[config.mk]
export PLATFORM = asap7
export DESIGN_NAME = mano_control_sequencer
export DESIGN_NICKNAME = d
export VERILOG_FILES = /design/src/rtl/mano_pkg.sv /design/src/rtl/mano_mem_wait.sv /design/src/rtl/mano_control_sequencer.sv
export SDC_FILE = /design/constraint.sdc
export NUM_CORES = 1
export LEC_CHECK = 0
export BUFFER_PORTS_ARGS = -buffer_cell BUFx4_ASAP7_75t_R
export CAP_MARGIN = 10
export CORE_ASPECT_RATIO = 0.9
export CORE_UTILIZATION = 48
export CORNER = WC
export CTS_BUF_LIST = BUFx4_ASAP7_75t_R BUFx8_ASAP7_75t_R BUFx16f_ASAP7_75t_R
export DETAILED_ROUTE_END_ITERATION = 16
export HOLD_SLACK_MARGIN = 10.0
export PLACE_DENSITY = 0.81
export SLEW_MARGIN = 5
export SYNTH_ARGS = -nofsm -noshare
export SYNTH_HDL_FRONTEND = slang
export SYNTH_SLANG_ARGS = --single-unit
export TNS_END_PERCENT = 1
[constraint.sdc]
# times in ps, capacitances in fF
create_clock -name SysClk -period 320 [get_ports SysClk]
set_input_delay 32 -clock SysClk [delete_from_list [all_inputs] [get_ports SysClk]]
set_output_delay 32 -clock SysClk [all_outputs]
set_load 3 [all_outputs]
[src/rtl/mano_pkg.sv]
// mano_pkg: shared opcodes, FSM states, T-state constants and micro-op enable bundle
package mano_pkg;
  localparam logic [1:0] OP_NOP = 2'b00, OP_LDA = 2'b01, OP_MOVR = 2'b10, OP_HLT = 2'b11;
  typedef enum logic [1:0] {IDLE, EXEC, HALT, ERR} state_t;
  localparam logic [2:0] T0 = 3'd0, T1 = 3'd1, T2 = 3'd2, T3 = 3'd3,
                         T4 = 3'd4, T5 = 3'd5, T6 = 3'd6, T7 = 3'd7;
  typedef struct packed {
    logic ld_mar_pc;
    logic ld_mar_mbr;
    logic ld_mbr;
    logic inc_pc;
    logic ld_ir;
    logic ld_a_mbr;
    logic ld_a_r;
  } uops_t;
  function automatic logic is_read(input logic [2:0] t);
    return t == T1 || t == T4 || t == T6;
  endfunction
endpackage

[src/rtl/mano_mem_wait.sv]
// mano_mem_wait: counts cycles of an outstanding read and flags ack or timeout
module mano_mem_wait #(
  parameter int TIMEOUT = 15
) (
  input  logic SysClk,
  input  logic rst_n,
  input  logic active,
  input  logic mem_ack,
  output logic done,
  output logic timeout
);
  localparam int CW = $clog2(TIMEOUT + 1);
  logic [CW-1:0] cnt;
  assign done    = active && mem_ack;
  assign timeout = active && !mem_ack && cnt == CW'(TIMEOUT - 1);
  always_ff @(posedge SysClk or negedge rst_n)
    if (!rst_n) cnt <= '0;
    else cnt <= (active && !done) ? cnt + 1'b1 : '0;
endmodule

[src/rtl/mano_control_sequencer.sv]
// mano_control_sequencer: T-state control unit for the 8-bit accumulator datapath.
// Define MANO_SINGLE_STEP_EN to add the step input for single-instruction execution.
module mano_control_sequencer
  import mano_pkg::*;
#(
  parameter int TIMEOUT = 15,
  parameter int TW      = 3
) (
  input  logic          SysClk,
  input  logic          rst_n,
  input  logic          run,
`ifdef MANO_SINGLE_STEP_EN
  input  logic          step,
`endif
  input  logic [1:0]    ir_op,
  input  logic          mem_ack,
  output logic          mem_req,
  output logic          ld_mar_pc,
  output logic          ld_mar_mbr,
  output logic          ld_mbr,
  output logic          inc_pc,
  output logic          ld_ir,
  output logic          ld_a_mbr,
  output logic          ld_a_r,
  output logic [TW-1:0] t_state,
  output logic          halted,
  output logic          mem_err
);
  state_t st;
  uops_t  u;
  logic   ex, rd, done, timeout, go, eoi;
`ifdef MANO_SINGLE_STEP_EN
  logic [2:0] step_q;
  always_ff @(posedge SysClk or negedge rst_n)
    if (!rst_n) step_q <= '0;
    else step_q <= {step_q[1:0], step};
  assign go = run || (step_q[1] && !step_q[2]);
`else
  assign go = run;
`endif
  assign ex      = st == EXEC;
  assign rd      = ex && is_read(t_state);
  assign mem_req = rd;
  mano_mem_wait #(.TIMEOUT(TIMEOUT)) u_wait (
    .SysClk (SysClk),
    .rst_n  (rst_n),
    .active (rd),
    .mem_ack(mem_ack),
    .done   (done),
    .timeout(timeout)
  );
  // ld_mbr/inc_pc fire in the ack cycle itself so the read state ends on that edge
  always_comb begin
    u            = '0;
    u.ld_mar_pc  = ex && (t_state == T0 || (t_state == T3 && ir_op == OP_LDA));
    u.ld_mar_mbr = ex && t_state == T5;
    u.ld_mbr     = done;
    u.inc_pc     = done && t_state != T6;
    u.ld_ir      = ex && t_state == T2;
    u.ld_a_mbr   = ex && t_state == T7;
    u.ld_a_r     = ex && t_state == T3 && ir_op == OP_MOVR;
  end
  assign {ld_mar_pc, ld_mar_mbr, ld_mbr, inc_pc, ld_ir, ld_a_mbr, ld_a_r} = u;
  assign eoi = t_state == T7 || (t_state == T3 && (ir_op == OP_NOP || ir_op == OP_MOVR));
  always_ff @(posedge SysClk or negedge rst_n)
    if (!rst_n) begin
      st      <= IDLE;
      t_state <= '0;
      halted  <= 1'b0;
      mem_err <= 1'b0;
    end else begin
      case (st)
        IDLE: if (go) begin
          st      <= EXEC;
          t_state <= T0;
        end
        EXEC: if (timeout) begin
          st      <= ERR;
          mem_err <= 1'b1;
        end else if (t_state == T3 && ir_op == OP_HLT) begin
          st     <= HALT;
          halted <= 1'b1;
        end else if (eoi) begin
          st      <= run ? EXEC : IDLE;
          t_state <= T0;
        end else if (!rd || done) t_state <= t_state + 1'b1;
        default: ;
      endcase
    end
endmodule

==> impl_metrics.ini, run 1 <==
[run_status]
status = finished, violations left
failed_checks = setup timing

[detailed_routing]
drt-vias-per-instance = 6.04
firstDrtPassIters = 2
vias = 1026
drtIter0Drc = 4
wl_per_cell_um = 1.59
ant_nets = 0
drc = 0
drt-total-wl_um = 271

[final_layout]
multi_input_comb_area_um2 = 5.80
final_layout_size_suffix_gt1_share_pct = 55.8
final_cell_mix = 17 x BUFx2, 15 x BUFx4, 11 x DFFASRHQNx1, 11 x TIEHIx1, 9 x BUFx3
syn_to_final_growth_pct = 46.9
final_common_cell = BUFx2
seqCellArea_um2 = 4.17
fillerInstances = 104
antenna_cells = 0
layout.nets = 145

[clocking]
numClockSinks = 11
clock_path_buffers = 2
cts_max_level = 1
cts.clk_slew.worst_paths_ps = 26
insertion_delay_ps = 69
cts_made_buffers = 3
tritoncts = done
cts-root-buf = BUFx4

[yosys]
synthesis.area_um2 = 11.4
syn_avg_cell_area_um2 = 0.138
yosys_warnings = 1
synth-seq-cells = 11
syn_inst = 83
synth_cell_types = 30
seq_area_frac_synth_pct = 36.4

[power_and_ir_drop]
power_w = 0.000220
leakagePower_nw = 231
peakVddDrop_mv = 5.46
power.density_mw_per_mm2 = 13100

[sta]
fin_crit_sh_pct = 131
slew_viol_final = 0
finalWorstSetupSlack_ps = -98.9
setup_viol = 19
max_freq_mhz = 2390
final_hold_viol_count = 0
fin_setup_tns_ps = -954
rsz0062_at_grt = yes
skew_ps = 3.52
fin_crit_ps = 419
slew_headroom_pct = 75.4
holdWs_ps = 17.5
tightestPinTransition_ps = 78.9

[min_path]
hold_class = input pin to async pin

[floorplanning]
core_um2 = 21.9
die_w_um = 7.15
start_util_pct = 52.2
fp.dieH_um = 6.63
row_count = 16
die_area_um2 = 47.4
ioPinCount = 19

[critical_path]
critical_path.max_fanout = 6
arrival_ps = 387
required_ps = 288
start_kind = flop
worstSetupStartpoint = t_state[0]
worstSetupPathType = flop to primary output
r2r-start = t_state[0]
worstSetupEndpointType = primary output

[run]
maxCapViolCount = 0

[grt]
grt_max_degree = 12
grt_pass1_wl_um = 448
grt_usage_pct = 7.72
grt_pass1_vias = 963
gr-total-overflow = 0

[place]
gp_congestion = 0.507
hpwl_um = 205
port_buffers = 18
[metrics by stage]
stage          std cells  util (%)  worst slack, ps  cell area, um^2
6_report             170      76.7            -98.9             16.8
3_5_place_dp         162      71.7            -33.8             15.7
3_3_place_gp         162      71.7            -33.5             15.7
2_1_floorplan         93         -            -29.8             11.9
4_1_cts              170      76.4            -94.4             16.8
5_1_grt              170      76.7             -106             16.8
[final cells by class]
cell class / count / area share [%]
Clock buffer: 4 / 2.43
Tap cell: 32 / 5.55
Multi-Input combinational cell: 55 / 34.5
Timing Repair Buffer: 45 / 25.5
Inverter: 12 / 4.34
Tie cell: 11 / 2.86
Sequential cell: 11 / 24.8
[metal layers]
layer / share of wire (%) / vias to the layer above / global-route usage, % / wire, um
M3: 48 / 89 / 15.5 / 131
M6: 0 / 0 / 0 / 0
M4: 12 / 16 / 2.58 / 33
M2: 34 / 538 / 16.6 / 93
M7: 0 / - / 0 / 0
M5: 4.4 / 0 / 3.07 / 12
M1: - / 383 / - / -
[state kept, by name, indices dropped and copies added (netlist names)]
signal,count
mem_err,1
st,2
u_wait.cnt,4
t_state,3
halted,1
[synth_stat cells, drive strengths merged]
cell / count / area share [%]
NAND2: 5 / 4.3
OR3: 6 / 4.8
AOI21: 2 / 2.0
BUF: 4 / 6.6
NOR2: 2 / 1.5
TIEHI: 1 / 0.38
DFFASRHQN: 11 / 36
XOR2: 3 / 4.2
OA211: 3 / 3.1
OA21: 3 / 2.7
OR4: 2 / 2.0
AO31: 1 / 2.0
OAI21: 1 / 1.0
AND3: 8 / 6.2
AO21: 6 / 4.8
AND4: 5 / 4.5
INV: 12 / 5.9
AND2: 6 / 5.1
OAI22: 1 / 1.3
OR5: 1 / 1.0
[cells by family (layout without fill, tap and decap cells)]
logic type             count (synthesis)  after routing  share of synthesized area [%]
buffers and inverters                 16             61                           12.5
other                                  1             11                          0.382
AND/OR/NAND/NOR                       35             35                           29.6
XOR/XNOR                               3              3                           4.20
AO/OA/AOI/OAI                         17             17                           16.9
flip-flops                            11             11                           36.4
[power breakdown]
group | internal [W] | switching, W
Combinational | 0.0000767 | 0.0000701
Clock | 0.0000175 | 0.0000113
Sequential | 0.0000377 | 0.00000643
[worst max-delay path, cell delays in order (launching register included)]
cell and delay (ps):
DFFASRHQNx1 119, BUFx3 47, NOR2x1 19, AND3x1 38
AO21x1 24, AND3x1 41, BUFx6f 29
[final timing paths]
check | endpoint | slack (ps) | depth (start not counted)
max | ld_mar_pc | -99 | 6
max reg2reg | st[0] | -39 | 7
max in group asynchronous | st[1] | 278 | 3
min reg2reg | mem_err | 102 | 2
min in group SysClk | t_state[2] | 41 | 4
min | u_wait.cnt[1] | 18 | 3
[repair_timing]
| action | 4_1_cts | 5_1_grt |
|---|---|---|
| pin swaps | 9 | 1 |
| hold endpoints to repair | 11 | 0 |
| endpoints found under the setup margin | 20 | 21 |
| hold buffers | 2 | 0 |
| resized for setup | 18 | 3 |
| setup buffers | 2 | 0 |
(Power assumes the default switching activity.)
==> inputs of run 2 (changes only) <==
--- a/config.mk
+++ b/config.mk
@@ -12,6 +12,7 @@
 export CORNER = WC
 export CTS_BUF_LIST = BUFx4_ASAP7_75t_R BUFx8_ASAP7_75t_R BUFx16f_ASAP7_75t_R
 export DETAILED_ROUTE_END_ITERATION = 16
+export GPL_TIMING_DRIVEN = 0
 export HOLD_SLACK_MARGIN = 10.0
 export PLACE_DENSITY = 0.81
 export SLEW_MARGIN = 5
==> run 2 against run 1 <==
  * The run still ends with setup timing unresolved
  * Maximum frequency is 6.3% higher
  * Final cell count is 6.5% lower
  * Via count is 7.3% lower
==> impl_metrics.ini, run 2 (synthesis results as in run 1) <==
[sta]
skew_ps = 2.62
max_freq_mhz = 2540
fin_crit_ps = 394
final_hold_viol_count = 0
slew_viol_final = 0
rsz0062_at_grt = yes
tightestPinTransition_ps = 94.4
fin_crit_sh_pct = 123
slew_headroom_pct = 70.5
setup_viol = 17
finalWorstSetupSlack_ps = -74.0

[final_layout]
largest_register_ffs = 4
final_common_cell = BUFx4
fillerInstances = 116
final_cell_mix = 17 x BUFx4, 11 x DFFASRHQNx1, 11 x TIEHIx1, 9 x BUFx2
layout.nets = 134
final_cell_area_um2 = 16.5
antenna_cells = 0
reg_top3 = u_wait.cnt (4), t_state (3), st (2)
layout.cells.non_filler = 159
syn_to_final_growth_pct = 44.5
top_register = u_wait.cnt
final_layout_size_suffix_gt1_share_pct = 55.1

[place]
hpwl_um = 166
placed_cells = 143
port_buffers = 18
gp_congestion = 0.464
dpl-instance-area_um2 = 14.7

[clocking]
cts.clk_slew.worst_paths_ps = 23
cts-root-buf = BUFx4
insertion_delay_ps = 68
tritoncts = done
cts_max_level = 1
clock_path_buffers = 2
numClockSinks = 11
cts_made_buffers = 3

[critical_path]
arrival_ps = 362
worstSetupPathType = flop to primary output
critical_path.max_fanout = 5
cpPeakStageDelay_ps = 88
required_ps = 288
start_kind = flop
path_cells = BUFx12 > INVx8 > OR3x2 > NAND2x1 > AND3x1 > BUFx6f
worstSetupEndpointType = primary output
crit_path_top_delay_cell = DFFASRHQNx1

[power_and_ir_drop]
power.density_mw_per_mm2 = 13100
peakVddDrop_mv = 6.04
leakagePower_nw = 228

[floorplanning]
row_count = 16
die_w_um = 7.15
fp.dieH_um = 6.63
ioPinCount = 19
die_area_um2 = 47.4
start_util_pct = 52.2
core_um2 = 21.9

[run_status]
status = finished, violations left
failed_checks = setup timing

[detailed_routing]
wl_per_cell_um = 1.45
ant_nets = 0
drt-vias-per-instance = 5.98
firstDrtPassIters = 2
vias = 951
drtIter0Drc = 15
drc = 0
drt-total-wl_um = 231

[grt]
gr-total-overflow = 0
grt_pass1_wl_um = 391
grt_pass1_vias = 877
grt_usage_pct = 6.59
grt_max_degree = 12

[min_path]
hold_class = input pin to async pin

[run]
maxCapViolCount = 0
-- run 2: changes by cell type in the layout (fill, tap and decap cells not counted), moves of 2 or more --
cell,delta
BUFx2,-8
BUFx3,-7
BUFx4,+2
INVx2,+2
BUFx12,+2
-- run 2: per-stage QoR --
| step | TNS, ps | util, % | setup WS [ps] | hold slack, ps | power, W |
|---|---|---|---|---|---|
| after floorplan | -111 | - | -29.8 | 3.75 | 0.000139 |
| after global placement | -352 | 66.8 | -43.3 | 39.1 | 0.000163 |
| after detailed placement | -370 | 66.8 | -44.4 | 39.2 | 0.000164 |
| after CTS | -879 | 74.7 | -74.3 | 18.2 | 0.000212 |
| after global routing | -1030 | 75.4 | -82.8 | 18.4 | 0.000225 |
| final | -868 | 75.4 | -74.0 | 18.3 | 0.000217 |
-- run 2: critical path: cells and delay by family, from the launching register on --
family,cells,cell delay [ps]
DFF,1,88
and+or+nand+nor,3,121
buffers and inverters,3,84
-- run 2: path summary, 6_finish.rpt --
path	startpoint	endpoint	cells past startpoint	slack [ps]
hold / removal	rst_n	u_wait.cnt[3]	3	18
max in group asynchronous	rst_n	t_state[2]	3	280
setup reg to reg	t_state[2]	t_state[2]	7	-59
min in group SysClk	ir_op[0]	t_state[2]	4	37
hold reg to reg	halted	halted	2	99
setup / recovery	t_state[2]	ld_mbr	6	-74
-- run 2: routing by layer --
| metal | wire (um) | vias up | global-route usage (%) |
|---|---|---|---|
| M2 | 81 | 511 | 14.2 |
| M3 | 111 | 62 | 12.9 |
| M7 | 0 | - | 0 |
| M6 | 0 | 0 | 0 |
| M4 | 25 | 17 | 2.32 |
| M1 | - | 361 | - |
| M5 | 12 | 0 | 2.97 |
-- run 2: repair_timing --
item | in CTS | in global routing
pin swaps | 11 | 5
setup buffers | 9 | 1
hold endpoints to repair | 11 | 0
setup endpoints to repair | 17 | 18
gates resized for setup | 18 | 3
hold buffers | 2 | 0
gates cloned | 0 | 0
-- run 2: report_power, final --
part           leakage (nW)  internal [W]  total (W)  switching [W]
registers              23.7     0.0000377  0.0000429     0.00000513
logic                   197     0.0000775   0.000147      0.0000690
clock network          6.60     0.0000174  0.0000273     0.00000989
-- run 2: layout make-up --
cell class | count | area [um^2] | share of cell area [%]
Tap cell | 32 | 0.933 | 5.64
Sequential cell | 11 | 4.17 | 25.2
Inverter | 12 | 0.729 | 4.41
Clock buffer | 4 | 0.408 | 2.47
Tie cell | 11 | 0.481 | 2.91
Multi-Input combinational cell | 55 | 5.93 | 35.9
Buffer | 4 | 0.758 | 4.59
Timing Repair Buffer | 30 | 3.12 | 18.9
==> inputs of run 3 (changes only) <==
--- a/config.mk
+++ b/config.mk
@@ -8,6 +8,7 @@
 export BUFFER_PORTS_ARGS = -buffer_cell BUFx4_ASAP7_75t_R
 export CAP_MARGIN = 10
 export CORE_ASPECT_RATIO = 0.9
+export CORE_MARGIN = 2
 export CORE_UTILIZATION = 48
 export CORNER = WC
 export CTS_BUF_LIST = BUFx4_ASAP7_75t_R BUFx8_ASAP7_75t_R BUFx16f_ASAP7_75t_R
@@ -15,6 +16,7 @@
 export GPL_TIMING_DRIVEN = 0
 export HOLD_SLACK_MARGIN = 10.0
 export PLACE_DENSITY = 0.81
+export SKIP_CTS_REPAIR_TIMING = 1
 export SLEW_MARGIN = 5
 export SYNTH_ARGS = -nofsm -noshare
 export SYNTH_HDL_FRONTEND = slang
==> run 3 against run 2 <==
  * The run still ends with setup timing unresolved
  * Global-route usage shrank 2.8 points
  * Via count grew 0.63%
  * Register-to-register slack lost 6 ps
  * Cell area grew 0.44%
==> impl_metrics.ini, run 3 (synthesis results as in run 1) <==
[critical_path]
worstSetupEndpointType = primary output
critical_path.max_fanout = 5
path_cells = BUFx6f > NOR2x2 > AND3x1 > AO21x1 > AND3x1 > BUFx6f
crit_family = flip-flops
cpPeakStageDelay_ps = 108
start_kind = flop
arrival_ps = 368
crit_path_top_delay_cell = DFFASRHQNx1
worstSetupPathType = flop to primary output
path_buf_inv = 2
required_ps = 288

[final_layout]
largest_register_ffs = 4
fillerInstances = 108
final_cell_area_um2 = 16.6
layout.nets = 133
final_cell_mix = 16 x BUFx4, 11 x DFFASRHQNx1, 11 x TIEHIx1
syn_to_final_growth_pct = 45.1
antenna_cells = 0
final_layout_size_suffix_gt1_share_pct = 54.0
final_common_cell = BUFx4
reg_top3 = u_wait.cnt (4), t_state (3), st (2)
layout.cells.non_filler = 158
top_register = u_wait.cnt

[sta]
rsz0062_at_grt = yes
max_freq_mhz = 2500
tightestPinTransition_ps = 92.6
slew_headroom_pct = 71.1
setup_viol = 17
fin_crit_sh_pct = 125
slew_viol_final = 0
holdWs_ps = 18.6
skew_ps = 2.55
fin_crit_ps = 400
finalWorstSetupSlack_ps = -79.7
final_hold_viol_count = 0

[power_and_ir_drop]
netSwitchingFraction_pct = 39.2
power.density_mw_per_mm2 = 13200
peakVddDrop_mv = 7.34
pwr-share-clk_pct = 12.6
p_int_w = 0.000133
leakagePower_nw = 231
power_w = 0.000219
sequentialPowerShare_pct = 19.8
p_comb_share_pct = 67.6
p_sw_w = 0.0000859

[place]
placed_cells = 143
gp_congestion = 0.475
dpl-instance-area_um2 = 14.7
hpwl_um = 189
port_buffers = 18

[clocking]
numClockSinks = 11
cts_max_level = 1
cts-root-buf = BUFx4
tritoncts = done
cts.clk_slew.worst_paths_ps = 23
clock_path_buffers = 2
cts_made_buffers = 3
insertion_delay_ps = 68

[grt]
grt_pass1_wl_um = 393
grt_max_degree = 12
grt_usage_pct = 3.75
gr-total-overflow = 0
grt_pass1_vias = 809

[run_status]
failed_checks = setup timing
status = finished, violations left

[detailed_routing]
firstDrtPassIters = 2
drc = 0
drtIter0Drc = 27
drt-vias-per-instance = 6.06
vias = 957
drt-total-wl_um = 264
ant_nets = 0
wl_per_cell_um = 1.67

[min_path]
hold_class = input pin to async pin

[floorplanning]
row_count = 16
ioPinCount = 19
die_w_um = 9.15
start_util_pct = 52.2
die_area_um2 = 79.0
fp.dieH_um = 8.63
core_um2 = 21.9

[run]
maxCapViolCount = 0
==> run 3: cell types whose count changed in the layout (fill, tap and decap cells not counted), sizes merged <==
cell | previous run | this run
BUF | 38 | 37
==> run 3: per-stage QoR <==
step / utilization [%] / setup TNS (ps) / setup slack (ps)
2_1_floorplan: - / -111 / -29.8
3_3_place_gp: 66.8 / -350 / -43.0
3_5_place_dp: 66.8 / -403 / -47.2
4_1_cts: 68.7 / -1023 / -116
5_1_grt: 75.7 / -1112 / -87.6
6_report: 75.7 / -943 / -79.7
==> run 3: layout make-up <==
type,instances,area [um^2],share of cell area [%]
buffer,4,0.758,4.57
multi-input combinational,55,5.98,36.0
inverter,12,0.744,4.48
sequential,11,4.17,25.1
tie,11,0.481,2.90
timing repair buffer,29,3.13,18.9
clock buffer,4,0.408,2.46
tap,32,0.933,5.62
==> run 3: tightest hold or removal path: cells and delay by family <==
family                 cells  cell delay (ps)
buffers and inverters      3               98
==> run 3: power by group through the flow <==
stage          clock network [W]  logic (W)  registers [W]
2_1_floorplan                  0  0.0000945      0.0000443
3_3_place_gp                   0   0.000118      0.0000453
3_5_place_dp                   0   0.000119      0.0000455
4_1_cts                0.0000278   0.000120      0.0000449
5_1_grt                0.0000286   0.000153      0.0000439
6_report               0.0000277   0.000148      0.0000434
==> run 3: path summary, 6_finish.rpt <==
kind	slack, ps	start	end	cells past startpoint
worst max register to register	-64	t_state[1]	t_state[2]	7
worst min-delay path	19	rst_n	mem_err	3
max in group asynchronous	280	rst_n	st[0]	3
worst max-delay path	-80	t_state[0]	ld_mar_pc	6
min in group SysClk	36	ir_op[0]	t_state[2]	4
worst min register to register	98	halted	halted	2
==> run 3: routing by layer <==
layer	wire [um]	global-route usage, %	up-vias
M5	7	1.54	0
M4	25	1.40	15
M6	0	0	0
M7	0	0	-
M3	138	7.00	70
M2	93	8.33	513
M1	-	-	359
